--- src/rtl/redux_sequencer_if.sv ---
// Memory-side handshake bundle for the redux sequencer: instruction fetch and data access req/ack.
interface redux_sequencer_if;
    logic imem_req;
    logic imem_ack;
    logic ir_en;
    logic dmem_req;
    logic dmem_we;
    logic dmem_ack;

    modport master (
        output imem_req, ir_en, dmem_req, dmem_we,
        input  imem_ack, dmem_ack
    );

    modport slave (
        input  imem_req, ir_en, dmem_req, dmem_we,
        output imem_ack, dmem_ack
    );
endinterface

--- src/rtl/redux_sequencer.sv ---
// Multicycle FETCH/DECODE/EXEC/MEM/WB controller for the 8-bit redux datapath.
// Optional single-step input is enabled by defining REDUX_SEQ_STEP_EN.
module redux_sequencer #(
    parameter logic [3:0] HALT_OPCODE = 4'hF,
    parameter int         ACK_TIMEOUT = 15,
    parameter int         CNT_W       = 16
) (
    input  logic             clk,
    input  logic             rst,
    input  logic             run,
`ifdef REDUX_SEQ_STEP_EN
    input  logic             step,
`endif
    input  logic [3:0]       opcode,
    input  logic             ctl_we,
    input  logic             ctl_ld,
    input  logic             ctl_re,
    redux_sequencer_if.master bus,
    output logic             reg_we,
    output logic             pc_en,
    output logic             busy,
    output logic             halted,
    output logic             bus_error,
    output logic [2:0]       state,
    output logic [CNT_W-1:0] retired
);
    localparam logic [2:0] ST_IDLE   = 3'd0;
    localparam logic [2:0] ST_FETCH  = 3'd1;
    localparam logic [2:0] ST_DECODE = 3'd2;
    localparam logic [2:0] ST_EXEC   = 3'd3;
    localparam logic [2:0] ST_MEM    = 3'd4;
    localparam logic [2:0] ST_WB     = 3'd5;
    localparam logic [2:0] ST_HALT   = 3'd6;
    localparam logic [2:0] ST_FAULT  = 3'd7;

    // The wait counter only ever reaches ACK_TIMEOUT-1 before FAULT is taken.
    localparam int                WAIT_W       = (ACK_TIMEOUT > 1) ? $clog2(ACK_TIMEOUT) : 1;
    localparam int                TIMEOUT_LAST = (ACK_TIMEOUT > 0) ? ACK_TIMEOUT - 1 : 0;
    localparam logic [WAIT_W-1:0] WAIT_LAST    = WAIT_W'(TIMEOUT_LAST);
    localparam logic              TIMEOUT_EN   = (ACK_TIMEOUT > 0);

    logic [2:0]        state_reg, state_next;
    logic [WAIT_W-1:0] wait_reg, wait_next;
    logic [CNT_W-1:0]  retired_reg;
    logic              bus_error_reg;
    logic              start_req;
    logic              timeout_hit;

`ifdef REDUX_SEQ_STEP_EN
    assign start_req = run | step;
`else
    assign start_req = run;
`endif

    assign timeout_hit = TIMEOUT_EN && (wait_reg == WAIT_LAST);

    always_comb begin
        state_next = state_reg;
        wait_next  = '0;
        case (state_reg)
            ST_IDLE:   if (start_req) state_next = ST_FETCH;
            ST_FETCH: begin
                // An ack in the final allowed cycle still wins over the timeout.
                if (bus.imem_ack)     state_next = ST_DECODE;
                else if (timeout_hit) state_next = ST_FAULT;
                else                  wait_next  = wait_reg + 1'b1;
            end
            ST_DECODE: state_next = (opcode == HALT_OPCODE) ? ST_HALT : ST_EXEC;
            ST_EXEC:   state_next = (ctl_we | ctl_ld) ? ST_MEM : ST_WB;
            ST_MEM: begin
                if (bus.dmem_ack)     state_next = ST_WB;
                else if (timeout_hit) state_next = ST_FAULT;
                else                  wait_next  = wait_reg + 1'b1;
            end
            ST_WB:     state_next = run ? ST_FETCH : ST_IDLE;
            default:   state_next = state_reg;
        endcase
    end

    always_ff @(posedge clk) begin
        if (rst) begin
            state_reg     <= ST_IDLE;
            wait_reg      <= '0;
            retired_reg   <= '0;
            bus_error_reg <= 1'b0;
        end else begin
            state_reg <= state_next;
            wait_reg  <= wait_next;
            if (state_reg == ST_WB)
                retired_reg <= retired_reg + 1'b1;
            if (state_next == ST_FAULT)
                bus_error_reg <= 1'b1;
        end
    end

    // All strobes decode from the current state, so HALT/FAULT/IDLE force them low.
    assign bus.imem_req = (state_reg == ST_FETCH);
    assign bus.ir_en    = (state_reg == ST_FETCH) & bus.imem_ack;
    assign bus.dmem_req = (state_reg == ST_MEM);
    assign bus.dmem_we  = (state_reg == ST_MEM) & ctl_we;
    assign pc_en        = (state_reg == ST_WB);
    assign reg_we       = (state_reg == ST_WB) & ctl_re;
    assign busy         = (state_reg != ST_IDLE) && (state_reg != ST_HALT) && (state_reg != ST_FAULT);
    assign halted       = (state_reg == ST_HALT);
    assign bus_error    = bus_error_reg;
    assign state        = state_reg;
    assign retired      = retired_reg;
endmodule

--- src/flat_wrapper.sv ---
// flat-port wrapper written by rule: the top's interface ports become plain ports
module redux_sequencer_flat 
#(
    parameter logic [3:0] HALT_OPCODE = 4'hF,
    parameter int         ACK_TIMEOUT = 15,
    parameter int         CNT_W       = 16
)
  (clk, rst, run, opcode, ctl_we, ctl_ld, ctl_re, reg_we, pc_en, busy, halted, bus_error, state, retired, bus_imem_req, bus_ir_en, bus_dmem_req, bus_dmem_we, bus_imem_ack, bus_dmem_ack);
  redux_sequencer_if bus_i ();
  input  logic clk;
  input  logic rst;
  input  logic run;
  input  logic [3:0] opcode;
  input  logic ctl_we;
  input  logic ctl_ld;
  input  logic ctl_re;
  output logic reg_we;
  output logic pc_en;
  output logic busy;
  output logic halted;
  output logic bus_error;
  output logic [2:0] state;
  output logic [CNT_W-1:0] retired;
  output wire logic [$bits(bus_i.imem_req)-1:0] bus_imem_req;
  output wire logic [$bits(bus_i.ir_en)-1:0] bus_ir_en;
  output wire logic [$bits(bus_i.dmem_req)-1:0] bus_dmem_req;
  output wire logic [$bits(bus_i.dmem_we)-1:0] bus_dmem_we;
  input wire logic [$bits(bus_i.imem_ack)-1:0] bus_imem_ack;
  input wire logic [$bits(bus_i.dmem_ack)-1:0] bus_dmem_ack;
  assign bus_imem_req = bus_i.imem_req;
  assign bus_ir_en = bus_i.ir_en;
  assign bus_dmem_req = bus_i.dmem_req;
  assign bus_dmem_we = bus_i.dmem_we;
  assign bus_i.imem_ack = bus_imem_ack;
  assign bus_i.dmem_ack = bus_dmem_ack;
  redux_sequencer #(.HALT_OPCODE(HALT_OPCODE), .ACK_TIMEOUT(ACK_TIMEOUT), .CNT_W(CNT_W)) u_core (.clk(clk), .rst(rst), .run(run), .opcode(opcode), .ctl_we(ctl_we), .ctl_ld(ctl_ld), .ctl_re(ctl_re), .bus(bus_i), .reg_we(reg_we), .pc_en(pc_en), .busy(busy), .halted(halted), .bus_error(bus_error), .state(state), .retired(retired));
endmodule
--- config.mk ---
export PLATFORM = asap7
export DESIGN_NAME = redux_sequencer_flat
export DESIGN_NICKNAME = d
export VERILOG_FILES = /design/src/rtl/redux_sequencer_if.sv /design/src/rtl/redux_sequencer.sv /design/src/flat_wrapper.sv
export SDC_FILE = /design/constraint.sdc
export NUM_CORES = 1
export LEC_CHECK = 0
export ABC_CLOCK_PERIOD_IN_PS = 1270
export BUFFER_PORTS_ARGS = -buffer_cell BUFx2_ASAP7_75t_R
export CAP_MARGIN = 5
export CORE_MARGIN = 2.5
export CORE_UTILIZATION = 45
export CORNER = WC
export CTS_BUF_LIST = BUFx4_ASAP7_75t_R BUFx8_ASAP7_75t_R BUFx16f_ASAP7_75t_R
export DETAILED_ROUTE_END_ITERATION = 8
export GPL_TIMING_DRIVEN = 0
export PLACE_DENSITY = 0.7
export SLEW_MARGIN = 20
export SYNTH_ARGS = -nofsm -noshare
export SYNTH_HDL_FRONTEND = slang
export SYNTH_SLANG_ARGS = --single-unit
--- constraint.sdc ---
# times in ps, capacitances in fF
create_clock -name clk -period 1270 [get_ports clk]
set_clock_uncertainty 10 [all_clocks]
set_input_delay 127 -clock clk [delete_from_list [all_inputs] [get_ports clk]]
set_output_delay 127 -clock clk [all_outputs]
set_load 2 [all_outputs]
Word-level counts from Yosys, hierarchy flattened
Cells that the tools add are included.

storage, ports and cells
  flip-flop bits (word level) = 24
  bits of input ports = 12
  word-level logic and storage cells = 37

cells by class
  add/sub/neg operators = 2
  equal/unequal tests = 11
  multiplexer cells = 12
  bitwise logic cells = 4
  reductions and logical operators = 4

operator list
  cell                   count
  $pmux 3 s6             1
  $add 16x1->16 const B  1
  $mux 3                 5
  $eq 3x3->1 const B     4
  $mux 4                 3
  $eq 4x4->1 const B     2
  $pmux 4 s2             1
  $eq 3x2->1 const B     2
  $ne 3x3->1 const B     2
  $add 4x1->4 const B    1
  $and 1x1->1            3
  $eq 3x1->1 const B     1
  $logic_not 3->1        1
  $reduce_bool 3->1      1
  $logic_and 1x1->1      2
  $mux 1                 2
  $or 1x1->1             1

Logic depth before layout (Yosys ltp)
Gate-level depths: netlist of the first run.

  depth after elaboration = 5
  gate-level depth with buffers = 8

Least setup slack after synthesis of the first run
No wires, ideal clock.

  kind = register to register
  start = reg u_core.retired_reg[2] (netlist: u_core.retired[2])
  end = reg u_core.retired_reg[11] (netlist: u_core.retired[11])
  library setup time = 29.1 ps
  data arrival time = 397.2 ps
  data required time = 1230.9 ps
  slack = 833.8 ps
  cell stages (with the launch flop) = 7
  buffers on the path = 1
  clock period less this slack = 436.2 ps
  path through = DFFHQNx1 OR3x1 OR5x2 BUFx6f OR4x1 NAND2x1 AND3x2

on the way
  word-level cells in the longest chain between the ends = 1

RTL lines
  what                    line                   text
  start, declared         redux_sequencer.sv:44  logic [CNT_W-1:0] retired_reg;
  start signal, assigned  redux_sequencer.sv:90  retired_reg <= retired_reg + 1'b1;
  $add 16x1->16           redux_sequencer.sv:90

No other way between the ends.
A chain may end at the register's enable or synchronous reset.

Worst setup path in the final report of the first run
  start = reg u_core.state_reg[2] (netlist: u_core.state[2])
  end = out reg_we

on the way
  word-level cells in the longest chain between the ends = 2

RTL lines
  what                    line                    text
  start, declared         redux_sequencer.sv:42   logic [2:0] state_reg, state_next;
  start signal, assigned  redux_sequencer.sv:87   state_reg <= state_next;
  $eq 3x3->1              redux_sequencer.sv:102  assign reg_we = (state_reg == ST_WB) & ctl_re;
  $and 1x1->1             redux_sequencer.sv:102
  end, declared           flat_wrapper.sv:17      output logic reg_we;

No other way between the ends.

==> results.md, run 1 <==
- Clk slew on worst S/H paths: around 39 ps
- RSZ-0062 raised after global routing: no
- Vias per cell: 5.88
- Die width: 11.6 µm
- Slew HR: around 74%
- M4 routed WL: just under 70 µm
- Endpoint class of the critical path: output port
- Max-slew violation count: 0
- Die area: between 100 and 150 µm²
- Site Rows: 23
- Design Area, Final: between 20 and 25 µm²
- Max reg flops: 16
- Synth Flop Type: DFFHQNx1
- Worst VDD drop: 599 µV
- Crit Path Class: reg -> out
- Reg2reg setup slack: about 800 ps
- IO buf count: 39
- Post-DP Area: roughly 24 µm²
- Initial core utilization: about half
- Yosys reg bits: 24
- Yosys warning count: 1
- Mapped Nets: 173
- Area leader, netlist: DFFHQNx1
- P&R area growth vs syn: 23.7%
- CORE AREA: 40.6 µm²
- Worst-Margin Slew: between 80 and 90 ps
- DR vias: approximately 1500
- I/O pin cnt: 40
- Reg-to-Reg Start: u_core.retired[2]
- Final min period: 549 ps
- DR pass1 iterations: 3
- DP HPWL: between 300 and 400 µm
- Sequential fraction of the synthesis area: between 30% and 40%
- Root Driver: BUFx4
- R2r endpoint: u_core.retired[11]
- Routed Antenna Nets: 0
- GP Congestion: 0.501
- Latest clock arrival within the worst-skew pair: around 77 ps
- GRT Residual Overflow: 0
- Synth top area cells: DFFHQNx1 36%, OR3x1 6.2%, AND3x1 5.8%
- First-pass GRT wire length: approximately 680 µm
- TritonCTS Sinks: 24
- NumNets Final: ~220
- Residual DRC count: 0
- Worst hold path class: in -> reg
- Netlist cell types: 31
- Initial DRC Count: 23
- Synth Instances: approximately 160
- CP Launch Type: flip-flop
- Largest net degree at the start of global routing: 14
- Setup TNS: 0 ps
- Post-synth top area share: a little over a third
- Number of setup buffers added after CTS: 0
- Worst Path Required: 1133 ps
- Share of layout cells above drive strength 1: a little under half
- CTS buffer count: 3
- Post-route core utilization: roughly 60%
- Outcome: finished clean
- Final WL: around 420 µm
- Synth async-reset ratio: 0%
- Setup violations, final: 0
- CTS Buffer Depth: 2
- Crit path max fanout: 10
- Vias in the first global route: ~1500
- Die height: 11.6 µm
- CP Launch Point: u_core.state[2]
- Fmax: between 1500 and 2000 MHz
- GRT Total Usage: under 10%
- Mapped cell area: between 15 and 20 µm²
- CTS tree: done
- Post-cts resize count: 0
- M2 wire length: approximately 150 µm
- M3 wire length: approximately 160 µm
- Synth Area per Inst: between 0.1 and 0.15 µm²
- Ant diodes: 0
- H-tree Lvls: 1
- Max-Cap Viols: 0
- Tcrit/Tclk final: around 43%
- Leakage: ~360 nW
- Power Dens Cells: 1540 mW/mm²
- Worst setup path endpoint: reg_we
- Hold Vio Cnt, Final: 0
- Worst EP arrival: 412 ps
- Cts hold-fix bufs: 0
- Post-DR wirelength/cell: around 1.7 µm
- R2r worst-path depth: 6
[worst min path at each step]
stage / from / endpoint / depth (start not counted)
2_1_floorplan: u_core.retired[14] / u_core.retired[14] / 2
3_3_place_gp: u_core.retired[14] / u_core.retired[14] / 2
3_5_place_dp: u_core.retired[14] / u_core.retired[14] / 2
4_1_cts: rst / u_core.retired[5] / 2
5_1_grt: rst / u_core.retired[5] / 2
6_report: rst / u_core.retired[5] / 2
[where the power goes]
group,switching [mW],internal [mW]
clock,0.00519,0.00542
combinational,0.00416,0.00402
sequential,0.000168,0.0181
[metal layers]
metal / share of wire (%) / vias up / GRT usage (%)
M2: 37 / 765 / 7.29
M7: 0 / - / 0
M4: 17 / 19 / 3.29
M6: 0 / 0 / 0
M5: 6.3 / 0 / 2.01
M3: 40 / 73 / 6.53
M1: - / 612 / -
[cell usage after synthesis (all sizes together), types with 5 or more instances]
library cell  number
NAND2              7
OAI21              6
XNOR2              7
INV               26
NOR2               5
BUF               11
OA21               7
OR3               14
AND2              12
OR4                5
DFFHQN            24
AND3              14
AO21               6
[cell families after synthesis]
| family | after synthesis | synth area share (%) |
|---|---|---|
| xor+xnor | 8 | 6.82 |
| flops | 24 | 35.6 |
| compound gates | 27 | 15.4 |
| simple gates | 65 | 30.5 |
| buf+inv | 37 | 11.7 |
[layout by cell type, fill, tap and decap left out, types with 6 or more instances in the layout]
| cell type | synthesis | final |
|---|---|---|
| AND2x2 | 12 | 12 |
| AND3x1 | 13 | 13 |
| AO21x1 | 6 | 6 |
| BUFx2 | 7 | 46 |
| DFFHQNx1 | 24 | 24 |
| INVx1 | 23 | 23 |
| NAND2x1 | 7 | 7 |
| OA21x2 | 7 | 7 |
| OAI21x1 | 6 | 6 |
| OR3x1 | 14 | 14 |
[critical path: stages (launching register included)]
cell	delay, ps
DFFHQNx1	105
BUFx2	61
OR3x1	70
INVx1	32
AND2x2	36
BUFx2	31
[area by class of cell]
| class | instances | area, µm² |
|---|---|---|
| multi-input cells | 100 | 10.4 |
| plain buffers | 11 | 1.04 |
| repair buffers | 39 | 2.84 |
| inverters | 26 | 1.27 |
| well taps | 46 | 1.34 |
| flip-flops and latches | 24 | 7.00 |
| clock buffers | 4 | 0.481 |
| fillers | 250 | 16.3 |
[per-stage QoR]
stage / power, mW / hold WS (ps) / worst slack (ps) / std cells
3_3_place_gp: 0.0275 / 91.4 / 812 / 246
6_report: 0.0374 / 56.6 / 721 / 250
5_1_grt: 0.0385 / 55.2 / 707 / 250
2_1_floorplan: 0.0255 / 88.6 / 834 / 161
4_1_cts: 0.0377 / 56.2 / 719 / 250
3_5_place_dp: 0.0276 / 93.5 / 810 / 246
(Power assumes the default switching activity.)
==> run 2, diff against run 1 <==
- ABC_AREA: not set -> 1
- ABC_CLOCK_PERIOD_IN_PS: 1270 -> 520
- clock period: 1270 -> 520 ps (I/O delays scaled with it)
==> run 2 against run 1 <==
Register-to-register slack got worse by 720 ps. Synthesized cell count increased by 3.1%. Non-clock buffer count down 7. Critical endpoint is now bus_ir_en. Final cell count up 2.4%. Sequential share of layout area shrank 0.29 points. Largest cell class unchanged.
==> results.md, run 2 <==
- Die height: 11.6 µm (+0.26%)
- Fmax: 2250 MHz
- Endpoint class of the critical path: output port
- Initial DRC Count: 38 (+65%)
- Place WS: 101 ps (-710 ps)
- Slew HR: 56.9% (-17 points)
- Netlist cell types: 27 (-13%)
- Hold_sp: rst
- Synth Flop Type: DFFHQNx1
- Post-route core utilization: 60.0% (+0.11 points)
- Share of layout cells above drive strength 1: 35.7% (-10 points)
- Die width: 11.6 µm (+0.26%)
- Flop pwr share: 52.4% (+3.5 points)
- Vias in the first global route: 1366 (-7.0%)
- Max reg flops: 16 (unchanged)
- P&R area growth vs syn: 23.9%
- Count leader, synth: INVx1
- Synth async-reset ratio: 0% (unchanged)
- Top cell family by delay on the critical path: flip-flops
- Setup violations, final: 0 (unchanged)
- Critical path buffer and inverter count: 4 (+1)
- Final WL: 380 µm (-8.4%)
- Number of setup buffers added after CTS: 0 (unchanged)
- IO buf count: 39 (unchanged)
- First-pass GRT wire length: 619 µm (-8.6%)
- Tcrit/Tclk final: 85.6%
- DP HPWL: 331 µm (-5.3%)
- Setup TNS: 0 ps (unchanged)
- Worst hold path class: in -> reg
- CORE AREA: 40.9 µm² (+0.83%)
- Root Driver: BUFx4
- Ant diodes: 0 (unchanged)
- DR vias: 1379 (-6.1%)
- Vias per cell: 5.39 (-8.3%)
- Net Sw Power: 0.0223 mW (+130%)
- Outcome: finished clean
- Max-slew violation count: 0 (unchanged)
- Clock share of power: 30.0% (+1.6 points)
- Most frequent cells in the layout: 41 x BUFx2, 33 x INVx1, 24 x DFFHQNx1
- GP Congestion: 0.516 (+3.1%)
- Reg-to-Reg Start: u_core.state[1]
- Worst-Margin Slew: 138 ps (+56.0 ps)
- Yosys reg bits: 24 (unchanged)
- Largest net degree at the start of global routing: 14 (unchanged)
- NumNets Final: 223 (+2.8%)
- Initial core utilization: 48.5% (about the same)
- Max-Cap Viols: 0 (unchanged)
- I/O pin cnt: 40 (unchanged)
- Site Rows: 23 (unchanged)
- Crit-path cells: INVx5 -> AND3x1 -> BUFx3 -> NAND2x1 -> INVx1 -> BUFx2
- RSZ-0062 raised after global routing: no
- Post-DP Area: 24.0 µm² (+0.73%)
- GRT Total Usage: 3.50% (-0.34 points)
- Tot Pwr: 0.0864 mW (+130%)
- Post-DR wirelength/cell: 1.48 µm (-11%)
- Clk slew on worst S/H paths: 38 ps (about the same)
- Hold Vio Cnt, Final: 0 (unchanged)
- R2r worst-path depth: 7 (+1)
- Hold Path Sink: u_core.state[0]
- Routed Antenna Nets: 0 (unchanged)
- Reg2reg setup slack: 97 ps (-718 ps)
- Sw Ratio: 25.8% (+0.33 points)
- CTS tree: done
- Post-synth top area share: 35.3% (-0.31 points)
- Power Dens Cells: 3520 mW/mm² (+130%)
- Commonest cells in the netlist: 33 x INVx1, 24 x DFFHQNx1, 23 x NAND2x1, 19 x AND3x1, 13 x NOR2x1
- Commonest non-fill, non-tap cell in the layout: BUFx2
- CTS Buffer Depth: 2 (unchanged)
- Worst Path Required: 458 ps (-675 ps)
- Leakage: 327 nW (-8.3%)
- Sequential fraction of the synthesis area: 35.3% (-0.31 points)
- Latest clock arrival within the worst-skew pair: 76 ps (about the same)
- Area leader, netlist: DFFHQNx1
- Part of the power in combinational logic: 17.6% (-5.1 points)
- Synth top area cells: DFFHQNx1 35%, NAND2x1 10%, AND3x1 8.4%
- Synth Area per Inst: 0.119 µm² (-2.1%)
- CTS buffer count: 3 (unchanged)
- Worst EP arrival: 383 ps (-29 ps)
- CP Launch Type: flip-flop
- TritonCTS Sinks: 24 (unchanged)
- Worst VDD drop: 1460 µV (+140%)
- Mapped Nets: 178 (+2.9%)
- Synth Instances: 166 (+3.1%)
- Yosys warning count: 1 (unchanged)
- Crit Path Class: reg -> out
- Design Area, Final: 24.6 µm² (+1.0%)
- Pint: 0.0638 mW (+130%)
- Slowest stage delay, CP: 129 ps (+25 ps)
- H-tree Lvls: 1 (unchanged)
- GRT Residual Overflow: 0 (unchanged)
- Residual DRC count: 0 (unchanged)
- Final min period: between 400 and 500 ps
- Die area: 135 µm² (+0.52%)
- Slowest CP cell: DFFHQNx1
- R2r endpoint: u_core.retired[13]
- Final worst setup slack: 74.9 ps (-646 ps)
- DR pass1 iterations: 2 (-1)
- Mapped cell area: 19.8 µm² (+0.89%)
- Crit path max fanout: 7 (-3)
- Hold Path Depth: 3 (+1)
[run 2: stage by stage]
step / hold WS (ps) / instances
finish: 5.40 / 256
global route: 3.79 / 256
CTS: 5.94 / 256
detailed placement: 70.2 / 251
global placement: 68.8 / 251
floorplan: 36.7 / 166
[run 2: cell type report]
| type | instances | area [µm²] |
|---|---|---|
| Sequential cell | 24 | 7.00 |
| Buffer | 3 | 0.277 |
| Tap cell | 46 | 1.34 |
| Fill cell | 227 | 16.3 |
| Clock buffer | 4 | 0.481 |
| Timing Repair Buffer | 40 | 2.92 |
| Inverter | 36 | 1.72 |
| Multi-Input combinational cell | 103 | 10.8 |
[run 2: kinds of logic after synthesis]
kind of cell / synth area share [%]
AO/OA/AOI/OAI: 13.4
XOR/XNOR: 1.62
buffers and inverters: 10.1
flip-flops: 35.3
AND/OR/NAND/NOR: 39.6
[run 2: how the worst max path moves through the flow]
stage,endpoint,start,cells past startpoint,slack (ps)
floorplan,u_core.retired[12],u_core.state[1],7,117
global placement,u_core.retired[13],u_core.state[1],7,103
detailed placement,u_core.retired[13],u_core.state[1],7,101
CTS,bus_ir_en,u_core.state[0],6,74
global route,bus_ir_en,u_core.state[0],6,57
finish,bus_ir_en,u_core.state[0],6,75
[run 2: layer usage]
metal	part of all wire [%]	wire [µm]	up-vias	global-route usage (%)
M6	0	0	0	0
M1	-	-	601	-
M2	39	149	699	6.92
M3	42	159	65	6.12
M5	2.6	10	0	1.20
M7	0	0	-	0
M4	16	61	14	3.06
[run 2: tightest hold or removal path, delay by kind of cell]
kind | cells | cell delay (ps)
buffers and inverters | 2 | 48
AND/OR/NAND/NOR | 1 | 16
[run 2: timing repair]
action                                 4_1_cts  5_1_grt
resized for setup                            0        0
setup endpoints to repair                    0        0
hold buffers                                 1        0
endpoints found under the hold margin        2        0
[run 2: power by group through the flow]
stage	combinational (mW)	clock [mW]	sequential (mW)
floorplan	0.0112	0	0.0470
global placement	0.0152	0	0.0471
detailed placement	0.0153	0	0.0471
CTS	0.0154	0.0261	0.0453
global route	0.0161	0.0276	0.0453
finish	0.0152	0.0259	0.0453
==> run 3, diff against run 2 <==
- CTS_BUF_LIST: BUFx4_ASAP7_75t_R BUFx8_ASAP7_75t_R BUFx16f_ASAP7_75t_R -> not set
- CTS_CLUSTER_SIZE: not set -> 25
- SKIP_LAST_GASP: not set -> 1
==> run 3 against run 2 <==
Sequential share of layout area up 0.085 points. Sequential power hardly changed. Register-to-register slack lost 9 ps. Final cell count up 0.39%. First-iteration DRC count increased by 24%. Largest power group unchanged. Wire length grew 0.53%. Highest routed layer unchanged.
==> results.md, run 3 (same netlist as run 2, synthesis figures left out) <==
- Outcome: finished clean
- Slowest stage delay, CP: 136 ps (+7 ps)
- TritonCTS Sinks: 24 (unchanged)
- Crit-path cells: INVx5 -> AND3x1 -> BUFx3 -> NAND2x1 -> INVx1 -> BUFx2
- Max reg flops: 16 (unchanged)
- Largest net degree at the start of global routing: 14 (unchanged)
- Most frequent cells in the layout: 45 x BUFx2, 33 x INVx1, 24 x DFFHQNx1
- CTS Buffer Depth: 2 (unchanged)
- CP Launch Type: flip-flop
- Commonest non-fill, non-tap cell in the layout: BUFx2
- Site Rows: 23 (unchanged)
- Post-cts resize count: 0 (unchanged)
- GRT Residual Overflow: 0 (unchanged)
- Vias per cell: 5.40 (+0.33%)
- Crit path max fanout: 7 (unchanged)
- Reg area: 7.00 µm² (unchanged)
- Number of setup buffers added after CTS: 0 (unchanged)
- Fillers: 230 (+1.3%)
- GP Congestion: 0.516 (unchanged)
- Latest clock arrival within the worst-skew pair: 72 ps (-4 ps)
- Routed Antenna Nets: 0 (unchanged)
- Setup violations, final: 0 (unchanged)
- Area of the multi-input gates: 10.8 µm² (unchanged)
- DR vias: 1389 (+0.73%)
- Post-DR wirelength/cell: 1.49 µm (+0.14%)
- Worst Path Required: 458 ps (about the same)
- Ant diodes: 0 (unchanged)
- M2 wire length: 147 µm (-1.3%)
- P&R area growth vs syn: 23.5%
- Placed Cells: 251 (unchanged)
- NumNets Final: 224 (+0.45%)
- Clk slew on worst S/H paths: 64 ps (+25 ps)
- Leakage: 324 nW (-0.79%)
- Initial DRC Count: 47 (+24%)
- Hold Vio Cnt, Final: 0 (unchanged)
- Residual DRC count: 0 (unchanged)
- First-pass GRT wire length: 620 µm (+0.16%)
- GRT Total Usage: 3.51% (+0.0051 points)
- Slowest CP cell: DFFHQNx1
- Max-slew violation count: 0 (unchanged)
- Worst VDD drop: 1350 µV (-7.2%)
- Share of layout cells above drive strength 1: 36.0% (+0.30 points)
- DR pass1 iterations: 2 (unchanged)
- Cts hold-fix bufs: 1 (unchanged)
- Design Area, Final: 24.5 µm² (-0.30%)
- IO buf count: 39 (unchanged)
- Die width: 11.6 µm (unchanged)
- Initial core utilization: 48.5% (unchanged)
- Worst hold path class: in -> reg
- Endpoint class of the critical path: output port
- Max-Cap Viols: 0 (unchanged)
- Post-DP Area: 24.0 µm² (unchanged)
- Final min period: 448 ps (+3.06 ps)
- M4 routed WL: 62 µm (+1.6%)
- Setup TNS: 0 ps (unchanged)
- CORE AREA: 40.9 µm² (unchanged)
- RSZ-0062 raised after global routing: no
- Fmax: 2230 MHz (-0.68%)
- Power Dens Cells: 3300 mW/mm² (-6.2%)
- I/O pin cnt: 40 (unchanged)
- CTS tree: done
- CTS buffer count: 3 (unchanged)
- Slew HR: 56.8% (-0.15 points)
- Worst EP arrival: 386 ps (+3 ps)
- Vias in the first global route: 1366 (unchanged)
- Crit Path Class: reg -> out
- H-tree Lvls: 1 (unchanged)
- Die height: 11.6 µm (unchanged)
- M3 wire length: 161 µm (+1.3%)
- DP HPWL: 331 µm (unchanged)
- Die area: 135 µm² (unchanged)
- Final WL: 382 µm (+0.53%)
- Non-Filler Instances: 257 (+0.39%)
- Tot Pwr: 0.0808 mW (-6.5%)
- Tcrit/Tclk final: 86.2% (+0.59 points)
- Worst-Margin Slew: 138 ps (+0.484 ps)
- Top routing layer in use: M5
- Root Driver: BUFx2
## run 3: cell count changes in the layout (fill, tap and decap cells not counted)
cell,previous run,this run
BUFx4f,0,1
BUFx4,3,0
BUFx2,41,45
BUFx8,1,0
## run 3: path summary, 6_finish.rpt
| kind | startpoint | endpoint | slack (ps) | cells past startpoint |
|---|---|---|---|---|
| worst max register to register | u_core.state[1] | u_core.retired[13] | 88 | 7 |
| worst min register to register | u_core.retired[11] | u_core.retired[11] | 83 | 1 |
| worst max-delay path | u_core.state[0] | bus_ir_en | 72 | 6 |
| worst min-delay path | bus_dmem_ack | u_core.state[1] | 24 | 4 |
## run 3: cell type report
class / count / share of cell area, %
clock buffer: 4 / 1.37
buffer: 3 / 1.13
timing repair buffer: 41 / 12.2
sequential: 24 / 28.6
inverter: 36 / 7.02
tap: 46 / 5.48
multi-input combinational: 103 / 44.2
## run 3: report_power, final
part	internal (mW)	switching [mW]	total (mW)
sequential	0.0437	0.00147	0.0453
clock	0.00739	0.0128	0.0202
combinational	0.00687	0.00819	0.0153
## run 3: per-stage QoR
step	hold WS, ps	setup slack, ps	utilization, %
final	23.5	71.9	59.9
after global placement	68.8	103	58.7
after CTS	2.16	71.2	59.7
after global routing	21.4	51.2	59.9
after floorplan	36.7	117	-
after detailed placement	70.2	101	58.7
## run 3: metal layers
metal / vias up / track usage (%)
M6: 0 / 0
M3: 65 / 6.12
M2: 707 / 6.95
M5: 0 / 1.20
M4: 14 / 3.06
M1: 603 / -
M7: - / 0
## run 3: worst max-delay path, delay by kind of cell, from the launching register on
family	cells	cell delay [ps]
buffers and inverters	4	114
flip-flops	1	136
AND/OR/NAND/NOR	2	61
